## src/rtl/sseg_scan_decoder_pkg.sv

```systemverilog
// Shared definitions for the seven-segment scan decoder: segment patterns,
// FSM states, per-digit record and anode-to-index helper.
package sseg_scan_decoder_pkg;

    localparam int NUM_DIGITS = 4;
    localparam int DIG_IDX_W  = 2;

    // Active-low {g,f,e,d,c,b,a} patterns as driven by the display.
    localparam logic [6:0] SEG_0     = 7'h40;
    localparam logic [6:0] SEG_1     = 7'h79;
    localparam logic [6:0] SEG_2     = 7'h24;
    localparam logic [6:0] SEG_3     = 7'h30;
    localparam logic [6:0] SEG_4     = 7'h19;
    localparam logic [6:0] SEG_5     = 7'h12;
    localparam logic [6:0] SEG_6     = 7'h02;
    localparam logic [6:0] SEG_7     = 7'h78;
    localparam logic [6:0] SEG_8     = 7'h00;
    localparam logic [6:0] SEG_9     = 7'h10;
    localparam logic [6:0] SEG_9_ALT = 7'h18;
    localparam logic [6:0] SEG_A     = 7'h08;
    localparam logic [6:0] SEG_B     = 7'h03;
    localparam logic [6:0] SEG_C     = 7'h46;
    localparam logic [6:0] SEG_D     = 7'h21;
    localparam logic [6:0] SEG_E     = 7'h06;
    localparam logic [6:0] SEG_F     = 7'h0E;
    localparam logic [6:0] SEG_BLANK = 7'h7F;
    localparam logic [6:0] SEG_MINUS = 7'h3F;

    typedef enum logic [1:0] {
        ST_IDLE,
        ST_SETTLE,
        ST_CAPTURED
    } state_e;

    typedef struct packed {
        logic [3:0] an;
        logic [7:0] seg;
    } sample_t;

    typedef struct packed {
        logic [3:0] nib;
        logic       dp;
        logic       blank;
        logic       minus;
    } digit_t;

    // Only meaningful when exactly one anode is low.
    function automatic logic [DIG_IDX_W-1:0] anode_to_idx(input logic [3:0] an_n);
        case (an_n)
            4'b1101: return 2'd1;
            4'b1011: return 2'd2;
            4'b0111: return 2'd3;
            default: return 2'd0;
        endcase
    endfunction

endpackage

```

## src/rtl/sseg_scan_decoder_if.sv

```systemverilog
// Display bus seen by the scan decoder plus the decoded frame it reports.
interface sseg_scan_decoder_if;

    logic [7:0]  seg;
    logic [3:0]  an;
    logic [15:0] digits;
    logic [3:0]  dp;
    logic [3:0]  blank;
    logic [3:0]  minus;
    logic        frame_vld;
    logic        chg;
    logic        err_pat;
    logic        err_multi;

    modport master (
        output seg, an,
        input  digits, dp, blank, minus, frame_vld, chg, err_pat, err_multi
    );

    modport slave (
        input  seg, an,
        output digits, dp, blank, minus, frame_vld, chg, err_pat, err_multi
    );

endinterface

```

## src/rtl/sseg_pattern_decode.sv

```systemverilog
// Combinational map from an active-low 7-segment pattern to its hex digit,
// flagging blank, minus and undecodable patterns.
module sseg_pattern_decode
    import sseg_scan_decoder_pkg::*;
(
    input  logic [6:0] pat,
    output logic       valid,
    output logic       blank,
    output logic       minus,
    output logic [3:0] nibble
);

    // NOTE: every output gets a default first so no path through the case infers a latch.
    always_comb begin
        valid  = 1'b1;
        blank  = 1'b0;
        minus  = 1'b0;
        nibble = 4'h0;
        case (pat)
            SEG_0:            nibble = 4'h0;
            SEG_1:            nibble = 4'h1;
            SEG_2:            nibble = 4'h2;
            SEG_3:            nibble = 4'h3;
            SEG_4:            nibble = 4'h4;
            SEG_5:            nibble = 4'h5;
            SEG_6:            nibble = 4'h6;
            SEG_7:            nibble = 4'h7;
            SEG_8:            nibble = 4'h8;
            SEG_9, SEG_9_ALT: nibble = 4'h9;
            SEG_A:            nibble = 4'hA;
            SEG_B:            nibble = 4'hB;
            SEG_C:            nibble = 4'hC;
            SEG_D:            nibble = 4'hD;
            SEG_E:            nibble = 4'hE;
            SEG_F:            nibble = 4'hF;
            SEG_BLANK:        blank  = 1'b1;
            SEG_MINUS:        minus  = 1'b1;
            default:          valid  = 1'b0;
        endcase
    end

endmodule

```

## src/rtl/sseg_scan_decoder.sv

```systemverilog
// Samples a multiplexed seven-segment bus, captures each settled digit and
// commits complete four-digit frames with change and error reporting.
module sseg_scan_decoder
    import sseg_scan_decoder_pkg::*;
#(
    parameter int SETTLE = 4
) (
    input logic                CLK,
    input logic                RST,
    sseg_scan_decoder_if.slave bus
);

    localparam logic [7:0] SETTLE_CNT = 8'(SETTLE);

    sample_t                       in_d, in_q, last_q;
    state_e                        state_d, state_q;
    logic [7:0]                    cnt_d, cnt_q;
    logic [NUM_DIGITS-1:0]         mask_d, mask_q;
    digit_t [NUM_DIGITS-1:0]       shadow_d, shadow_q;
    digit_t [NUM_DIGITS-1:0]       frame_d, frame_q;
    logic                          frame_vld_d, frame_vld_q;
    logic                          chg_d, chg_q;
    logic                          err_pat_d, err_pat_q;
    logic                          err_multi_d, err_multi_q;

    logic [3:0]                    an_low;
    logic                          multi;
    logic [DIG_IDX_W-1:0]          idx;
    logic                          dec_valid, dec_blank, dec_minus;
    logic [3:0]                    dec_nib;

    assign in_d   = '{an: bus.an, seg: bus.seg};
    assign an_low = ~in_q.an;
    assign multi  = |(an_low & (an_low - 4'd1));
    assign idx    = anode_to_idx(in_q.an);

    sseg_pattern_decode u_decode (
        .pat    (in_q.seg[6:0]),
        .valid  (dec_valid),
        .blank  (dec_blank),
        .minus  (dec_minus),
        .nibble (dec_nib)
    );

    always_comb begin
        state_d     = state_q;
        cnt_d       = cnt_q;
        mask_d      = mask_q;
        shadow_d    = shadow_q;
        frame_d     = frame_q;
        frame_vld_d = 1'b0;
        chg_d       = 1'b0;
        err_pat_d   = 1'b0;
        err_multi_d = 1'b0;

        // A mask completed by last cycle's capture is committed now.
        if (mask_q == '1) begin
            frame_d     = shadow_q;
            frame_vld_d = 1'b1;
            chg_d       = (shadow_q != frame_q);
            mask_d      = '0;
        end

        if (multi) begin
            err_multi_d = 1'b1;
            mask_d      = '0;
            state_d     = ST_IDLE;
            cnt_d       = '0;
        end else if (in_q.an == 4'hF) begin
            state_d = ST_IDLE;
            cnt_d   = '0;
        end else begin
            unique case (state_q)
                ST_IDLE: begin
                    state_d = ST_SETTLE;
                    cnt_d   = 8'd1;
                end
                ST_SETTLE: begin
                    cnt_d = (in_q == last_q) ? cnt_q + 8'd1 : 8'd1;
                end
                ST_CAPTURED: begin
                    if (in_q.an != last_q.an) begin
                        state_d = ST_SETTLE;
                        cnt_d   = 8'd1;
                    end
                end
                default: state_d = ST_IDLE;
            endcase

            // Leaving for CAPTURED guarantees one capture per dwell.
            if (state_d == ST_SETTLE && cnt_d == SETTLE_CNT) begin
                state_d = ST_CAPTURED;
                if (dec_valid) begin
                    shadow_d[idx] = '{nib: dec_nib, dp: ~in_q.seg[7],
                                      blank: dec_blank, minus: dec_minus};
                    mask_d[idx]   = 1'b1;
                end else begin
                    err_pat_d = 1'b1;
                end
            end
        end
    end

    // NOTE: sequential state is updated only with non-blocking assignments.
    always_ff @(posedge CLK) begin
        if (RST) begin
            // NOTE: shadow and frame storage is reset too, so a stale partial
            // frame can never leak into a commit after reset.
            in_q        <= '{an: 4'hF, seg: 8'hFF};
            last_q      <= '{an: 4'hF, seg: 8'hFF};
            state_q     <= ST_IDLE;
            cnt_q       <= '0;
            mask_q      <= '0;
            shadow_q    <= '0;
            frame_q     <= '0;
            frame_vld_q <= 1'b0;
            chg_q       <= 1'b0;
            err_pat_q   <= 1'b0;
            err_multi_q <= 1'b0;
        end else begin
            in_q        <= in_d;
            last_q      <= in_q;
            state_q     <= state_d;
            cnt_q       <= cnt_d;
            mask_q      <= mask_d;
            shadow_q    <= shadow_d;
            frame_q     <= frame_d;
            frame_vld_q <= frame_vld_d;
            chg_q       <= chg_d;
            err_pat_q   <= err_pat_d;
            err_multi_q <= err_multi_d;
        end
    end

    for (genvar i = 0; i < NUM_DIGITS; i++) begin : g_out
        assign bus.digits[4*i +: 4] = frame_q[i].nib;
        assign bus.dp[i]            = frame_q[i].dp;
        assign bus.blank[i]         = frame_q[i].blank;
        assign bus.minus[i]         = frame_q[i].minus;
    end

    assign bus.frame_vld = frame_vld_q;
    assign bus.chg       = chg_q;
    assign bus.err_pat   = err_pat_q;
    assign bus.err_multi = err_multi_q;

endmodule
```

## src/flat_wrapper.sv

```systemverilog
// flat-port wrapper written by rule: the top's interface ports become plain ports
module sseg_scan_decoder_flat import sseg_scan_decoder_pkg::*;
#(
    parameter int SETTLE = 4
)
  (CLK, RST, bus_seg, bus_an, bus_digits, bus_dp, bus_blank, bus_minus, bus_frame_vld, bus_chg, bus_err_pat, bus_err_multi);
  sseg_scan_decoder_if bus_i ();
  input logic CLK;
  input logic RST;
  input wire logic [$bits(bus_i.seg)-1:0] bus_seg;
  input wire logic [$bits(bus_i.an)-1:0] bus_an;
  output wire logic [$bits(bus_i.digits)-1:0] bus_digits;
  output wire logic [$bits(bus_i.dp)-1:0] bus_dp;
  output wire logic [$bits(bus_i.blank)-1:0] bus_blank;
  output wire logic [$bits(bus_i.minus)-1:0] bus_minus;
  output wire logic [$bits(bus_i.frame_vld)-1:0] bus_frame_vld;
  output wire logic [$bits(bus_i.chg)-1:0] bus_chg;
  output wire logic [$bits(bus_i.err_pat)-1:0] bus_err_pat;
  output wire logic [$bits(bus_i.err_multi)-1:0] bus_err_multi;
  assign bus_i.seg = bus_seg;
  assign bus_i.an = bus_an;
  assign bus_digits = bus_i.digits;
  assign bus_dp = bus_i.dp;
  assign bus_blank = bus_i.blank;
  assign bus_minus = bus_i.minus;
  assign bus_frame_vld = bus_i.frame_vld;
  assign bus_chg = bus_i.chg;
  assign bus_err_pat = bus_i.err_pat;
  assign bus_err_multi = bus_i.err_multi;
  sseg_scan_decoder #(.SETTLE(SETTLE)) u_core (.CLK(CLK), .RST(RST), .bus(bus_i));
endmodule
```

## config.mk

```make
export PLATFORM = ihp-sg13g2
export DESIGN_NAME = sseg_scan_decoder_flat
export DESIGN_NICKNAME = d
export VERILOG_FILES = /design/src/rtl/sseg_scan_decoder_pkg.sv /design/src/rtl/sseg_scan_decoder_if.sv /design/src/rtl/sseg_pattern_decode.sv /design/src/rtl/sseg_scan_decoder.sv /design/src/flat_wrapper.sv
export SDC_FILE = /design/constraint.sdc
export NUM_CORES = 1
export LEC_CHECK = 0
export BUFFER_PORTS_ARGS = -buffer_cell sg13g2_buf_2
export CAP_MARGIN = 10
export CELL_PAD_IN_SITES_DETAIL_PLACEMENT = 0
export CELL_PAD_IN_SITES_GLOBAL_PLACEMENT = 1
export CORE_MARGIN = 20
export CORE_UTILIZATION = 25
export DETAILED_ROUTE_END_ITERATION = 12
export PLACE_DENSITY_LB_ADDON = 0.15
export SLEW_MARGIN = 10
export SYNTH_ARGS = -nofsm -noshare
export SYNTH_HDL_FRONTEND = slang
export SYNTH_SLANG_ARGS = --single-unit
```

## constraint.sdc

```tcl
create_clock -name CLK -period 3.22 [get_ports CLK]
set_input_delay 0 -clock CLK [delete_from_list [all_inputs] [get_ports CLK]]
set_output_delay 0 -clock CLK [all_outputs]
set_load 0.03 [all_outputs]
```

# == Word-level counts from Yosys, hierarchy flattened ==
# Cells that the tools add are included.
# op_classes
n_eq_ne,30
reduce_logical,13
bitwise,8
magnitude_cmp,2
n_addsub,2
muxes,27
# ops
operator,count
4-bit one-hot mux with 15 select lines,1
7-bit == test (second input constant),5
8-bit two-way mux,4
28-bit bitwise mux,1
7-bit by 5-bit == test with 1-bit output (second input constant),4
7-bit by 6-bit == test with 1-bit output (second input constant),4
28-bit != test,1
8-bit one-hot mux with 3 select lines,1
19-bit OR reduction,1
4-bit == test (second input constant),4
4-bit two-way mux,4
7-bit demux with 2-bit select,1
7-bit by 2-bit == test with 1-bit output (second input constant),2
7-bit by 4-bit == test with 1-bit output (second input constant),2
7-bit OR reduction,2
12-bit == test,1
2-bit one-hot mux with 3 select lines,2
8-bit by 1-bit adder with 8-bit output (second input constant),1
8-bit by 3-bit == test with 1-bit output (second input constant),1
2-bit two-way mux,4
7-bit by 3-bit == test with 1-bit output (second input constant),1
7-bit logical NOT,1
1-bit two-way mux,7
7-bit two-way mux,1
19 further kinds,26
# totals
reg_bits,98
output_inout_bits,32

# == Depth between registers and ports, before layout ==
# depth
word_depth,10
ltp_mapped,9

# == By module ==
# From an unflattened synthesis, not the netlist that was laid out.
# hier_totals
cells_unflattened,526
hier_area_um2,9180.8
# modules_own_cells
mod,seq_area_each_um2,cells_per_inst,area_each_um2,instances
sseg_scan_decoder,4800.9,466,8556.7,1
sseg_pattern_decode,0.0,60,624.1,1

# == Worst setup path before layout ==
# Ideal clock, no wire load.
# synth_path
path_type,reg-to-reg
from,register u_core.in_q[9] in the netlist's numbering
to,register u_core.shadow_q[25] in the netlist's numbering
path_stages_with_launch,10
synth_period_minus_slack_ps,1377
arrival_ps,1239
required_time_ps,3082
n_path_buf,3
setup_slack_ps,1843
cell_sequence,dfrbpq_1 -> buf_16 -> xor2_1 -> nor4_2 -> and2_1 -> buf_8 -> nand3_1 -> a21o_1 -> buf_8 -> a221oi_1
# synth_via
elab_chain_cells,8
elab_cells_between_ends,32
# synth_lines
element,line,text
start: declaration,sseg_scan_decoder.sv:15,"sample_t in_d, in_q, last_q;"
start signal: assignment,sseg_scan_decoder.sv:109,"in_q <= '{an: 4'hF, seg: 8'hFF};"
start signal: assignment,sseg_scan_decoder.sv:121,in_q <= in_d;
12-bit == test / 4-bit != test (equally long branches),"sseg_scan_decoder.sv:79, sseg_scan_decoder.sv:82",
8-bit two-way mux (tied with other cells),sseg_scan_decoder.sv:79,cnt_d = (in_q == last_q) ? cnt_q + 8'd1 : 8'd1;
8-bit one-hot mux with 3 select lines / 2-bit one-hot mux with 3 select lines (equally long branches),sseg_scan_decoder.sv:73,unique case (state_q)
8-bit two-way mux / 2-bit two-way mux (equally long branches),sseg_scan_decoder.sv:69,end else if (in_q.an == 4'hF) begin
8-bit two-way mux / 2-bit two-way mux (equally long branches),sseg_scan_decoder.sv:64,if (multi) begin
8-bit by 3-bit == test with 1-bit output / 2-bit by 1-bit == test with 1-bit output (equally long branches),sseg_scan_decoder.sv:91,if (state_d == ST_SETTLE && cnt_d == SETTLE_CNT) begin
1-bit logical AND,sseg_scan_decoder.sv:91,
4-bit AND reduction (no source line),--,
end signal: assignment,sseg_scan_decoder.sv:126,shadow_q <= shadow_d;
end: declaration,sseg_scan_decoder.sv:19,"digit_t [NUM_DIGITS-1:0] shadow_d, shadow_q;"
# Several ways; a longest one is shown, not always the timed one. The select of a mux whose other input is x is not followed.
# A chain may end at the register's enable or synchronous reset.

# == Worst setup path after layout ==
# layout_path
from,register u_core.in_q[1] in the netlist's numbering
to,register u_core.shadow_q[6] in the netlist's numbering
# layout_via
elab_chain_cells,8
elab_cells_between_ends,32
# layout_lines
element,line
12-bit == test,sseg_scan_decoder.sv:79
8-bit two-way mux,sseg_scan_decoder.sv:79
8-bit one-hot mux with 3 select lines,sseg_scan_decoder.sv:73
8-bit two-way mux,sseg_scan_decoder.sv:69
8-bit two-way mux,sseg_scan_decoder.sv:64
8-bit by 3-bit == test with 1-bit output,sseg_scan_decoder.sv:91
1-bit logical AND,sseg_scan_decoder.sv:91
4-bit AND reduction (no source line),--
# Several ways; a longest one is shown, not always the timed one. The select of a mux whose other input is x is not followed.

==> results.tsv <==
stage	metric	value	unit
run_status	status	finished with violations	
run_status	failing checks	max-fanout violations	
clock_tree	Num CTS Buffers	17	
route	Routed Metal4 length	198	µm
placed_design	gp weighted congestion	0.483	
global_routing	vias in the first global route	4129	
sta	fmax	526	MHz
layout	Final Non-Filler Cells	707	
logic_synthesis	#FFs+latches synth	98	
pwr	cell area power density	260	mW/mm²
flow_run	Max Cap Violations	0	
min_path	hold depth	3	
route	Metal3 WL post-DR	8.74	mm
clock_tree	Clk Latency, worst-skew pair	0.31	ns
floorplanning	Die ar.	0.0539	mm²
sta	Final period util	0.590	
pwr	clock share of power	0.397	
route	Routed WL per cell	25.5	µm
setup_path	worst endpoint required time	3.41	ns
sta	measured slew at the worst slew-check pin	0.483	ns
sta	setup TNS	0	ns
sta	final hold vios	0	
pwr	sequential share of power	0.568	
sta	max-fanout violation count	1	
layout	synth-to-layout area growth	21.0	%
clock_tree	clk sinks	98	
floorplanning	initial core utilization	0.255	
global_routing	first-pass GRT wire length	28.5	mm
route	remaining antenna violation count	0	
setup_path	critical path startpoint category	flop	
placed_design	PortBufs	45	
layout	Ant. Diodes	0	
setup_path	r2r setup slk	1.32	ns
clock_tree	CTS Root Cell	buf_8	
global_routing	initial antenna violation count	0	
layout	footprint of the multi-input gates	0.00392	mm²
layout	post-route cell area	0.0112	mm²
placed_design	post-placement cell count	663	
logic_synthesis	Synth top cells by count	dfrbpq_1 (98), nand2_1 (74), a21oi_1 (46)	
route	vias per cell	5.42	
clock_tree	CTS tree	built	
floorplanning	total core area	0.0362	mm²
global_routing	total track usage	0.0464	
logic_synthesis	Synth area leader	dfrbpq_1	
floorplanning	Tap Cells	0	
sta	RSZ-0062 raised after global routing	false	
logic_synthesis	synthesized area	0.00923	mm²
setup_path	Worst R2R Start	u_core.in_q[1]	
sta	final hold slack	0.212	ns
sta	Tmin final	1.90	ns
floorplanning	die height	232	µm
global_routing	grt total ovfl	0	
min_path	hold crit path type	in2reg	
layout	fillcell total	2414	
logic_synthesis	Mapped Cells	530	
placed_design	Final HPWL DP	13.9	mm
pwr	VDD IR max	2.45	mV
min_path	WHS Endpoint	u_core.in_q[5]	
sta	final setup violation count	0	
placed_design	pre-CTS setup slack	1.30	ns
sta	Worst slew margin	0.807	
route	wl on Metal2	9.06	mm
layout	final net count	709	
pwr	Leak	1610	nW
logic_synthesis	most frequent cell after synthesis	dfrbpq_1	
setup_path	CP endpoint kind	flop	
logic_synthesis	Seq/Total Area, Yosys	0.520	
sta	final worst-path setup slack	1.32	ns
pwr	Net Sw Frac	0.160	
floorplanning	# rows	50	
placed_design	Placed Area	0.0101	mm²
setup_path	critical path class	reg2reg	
sta	max-slew violation count	0	
floorplanning	Ports	46	
pwr	Int Pwr	2.43	mW
pwr	combinational group share of total power	0.035	
route	WL final	18.0	mm
setup_path	worst-path maximum fanout	8	
logic_synthesis	Yosys top cell area share	0.520	
clock_tree	clk slew on worst S/H paths	0.03	ns
clock_tree	post-CTS setup buffers	0	
layout	register area	0.00480	mm²
logic_synthesis	Post-synth top flop	dfrbpq_1	
layout	share of layout cells above drive strength 1	0.0905	
logic_synthesis	ranking of synthesized cells by area	dfrbpq_1 (52%), nand2_1 (5.8%), mux2_1 (5.5%)	
min_path	hold_sp	bus_seg[5]	
sta	Clock Skews	0.0164	ns
clock_tree	clock buffer depth	2	
pwr	Psw	0.463	mW
route	drt pass-1 iters	4	
route	DR vias	3835	
setup_path	Register-to-Register Path Depth	7	
floorplanning	die width	232	µm
logic_synthesis	Warnings, synthesis	1	
setup_path	Critical Path AT	2.08	ns
route	Post-route DRC	0	
clock_tree	# H-tree levels	4	
setup_path	Worst R2R End	u_core.shadow_q[6]	
logic_synthesis	Distinct cells, synth	32	
route	DRT iter0 DRCs	136	
logic_synthesis	synthesized area per cell	17.4	µm²
global_routing	largest net degree at the start of global routing	17	
==> power by group through the flow <==
stage | Sequential [mW] | Combinational (mW) | Clock (mW)
4_1_cts | 1.65 | 0.102 | 1.18
6_report | 1.65 | 0.101 | 1.15
2_1_floorplan | 1.66 | 0.0763 | 0
3_3_place_gp | 1.66 | 0.0918 | 0
5_1_grt | 1.65 | 0.116 | 1.23
3_5_place_dp | 1.66 | 0.0918 | 0
==> registers in the layout (all words and copies together) (netlist names), 8 cells and up <==
name               count
u_core.bus.digits     16
u_core.cnt_q           8
u_core.in_q           12
u_core.last_q         12
u_core.shadow_q       28
==> worst max-delay path, cell delays in order, from the launching register on <==
cell and delay [ns]:
dfrbpq_1 0.27, buf_1 0.19, nor2_1 0.10, a21o_1 0.13, a21o_1 0.12, a221oi_1 0.41, a21o_1 0.37, mux2_1 0.21
==> per-stage QoR <==
stage	power (mW)	util
6_report	2.90	0.309
5_1_grt	2.99	0.309
4_1_cts	2.93	0.309
3_5_place_dp	1.75	0.280
3_3_place_gp	1.75	0.280
2_1_floorplan	1.73	-
==> cell type report <==
type,instances,share of cell area
Clock inverter,14,0.00682
Clock buffer,17,0.0671
Multi-Input combinational cell,380,0.351
Sequential cell,98,0.430
Timing Repair Buffer,91,0.0770
Tie cell,98,0.0637
Inverter,9,0.00439
==> worst max-delay path by stage <==
stage | slack, ns | cells past startpoint | end | from
after global routing | 1.10 | 7 | u_core.shadow_q[5] | u_core.in_q[1]
after floorplan | 1.84 | 9 | u_core.shadow_q[25] | u_core.in_q[9]
after CTS | 1.28 | 7 | u_core.shadow_q[0] | u_core.in_q[1]
final | 1.32 | 7 | u_core.shadow_q[6] | u_core.in_q[1]
after detailed placement | 1.30 | 7 | u_core.shadow_q[6] | u_core.in_q[1]
after global placement | 1.34 | 7 | u_core.shadow_q[6] | u_core.in_q[1]
==> cells by family (layout without fill, tap and decap cells) <==
logic type,after synthesis,in the layout,share of synthesized area
AOI/OAI and AO/OA,74,74,0.0790
xor gates and xnor gates,44,44,0.0692
buffers and inverters,51,131,0.0541
DFF,98,98,0.520
muxes,28,28,0.0551
other,1,98,0.000786
and+or+nand+nor,234,234,0.222
==> layer usage <==
metal,GRT usage,share of wire,vias to the layer above
Metal3,0.0816,0.49,30
Metal4,0,0.011,2
Metal5,0,0.00011,-
Metal2,0.106,0.50,1705
Metal1,-,-,2098
==> layout by cell type, fill, tap and decap left out, types with 13 or more instances in the layout <==
cell type	netlist	routed
buf_2	12	45
nand2_1	74	74
or2_1	26	26
xnor2_1	18	18
mux2_1	28	28
nor2b_1	31	31
dfrbpq_1	98	98
nor2_1	26	26
buf_16	1	16
dlygate4sd3_1	0	13
o21ai_1	13	13
nor3_1	14	14
buf_1	21	33
tiehi	1	98
a21oi_1	46	46
nand3_1	14	14
inv_1	9	23
xor2_1	26	26
==> repair_timing <==
action,in CTS,in global routing
hold buffers,13,0
resized for setup,0,0
setup endpoints to repair,0,0
hold endpoints to repair,14,0
Power figures use the tool's default switching activity.
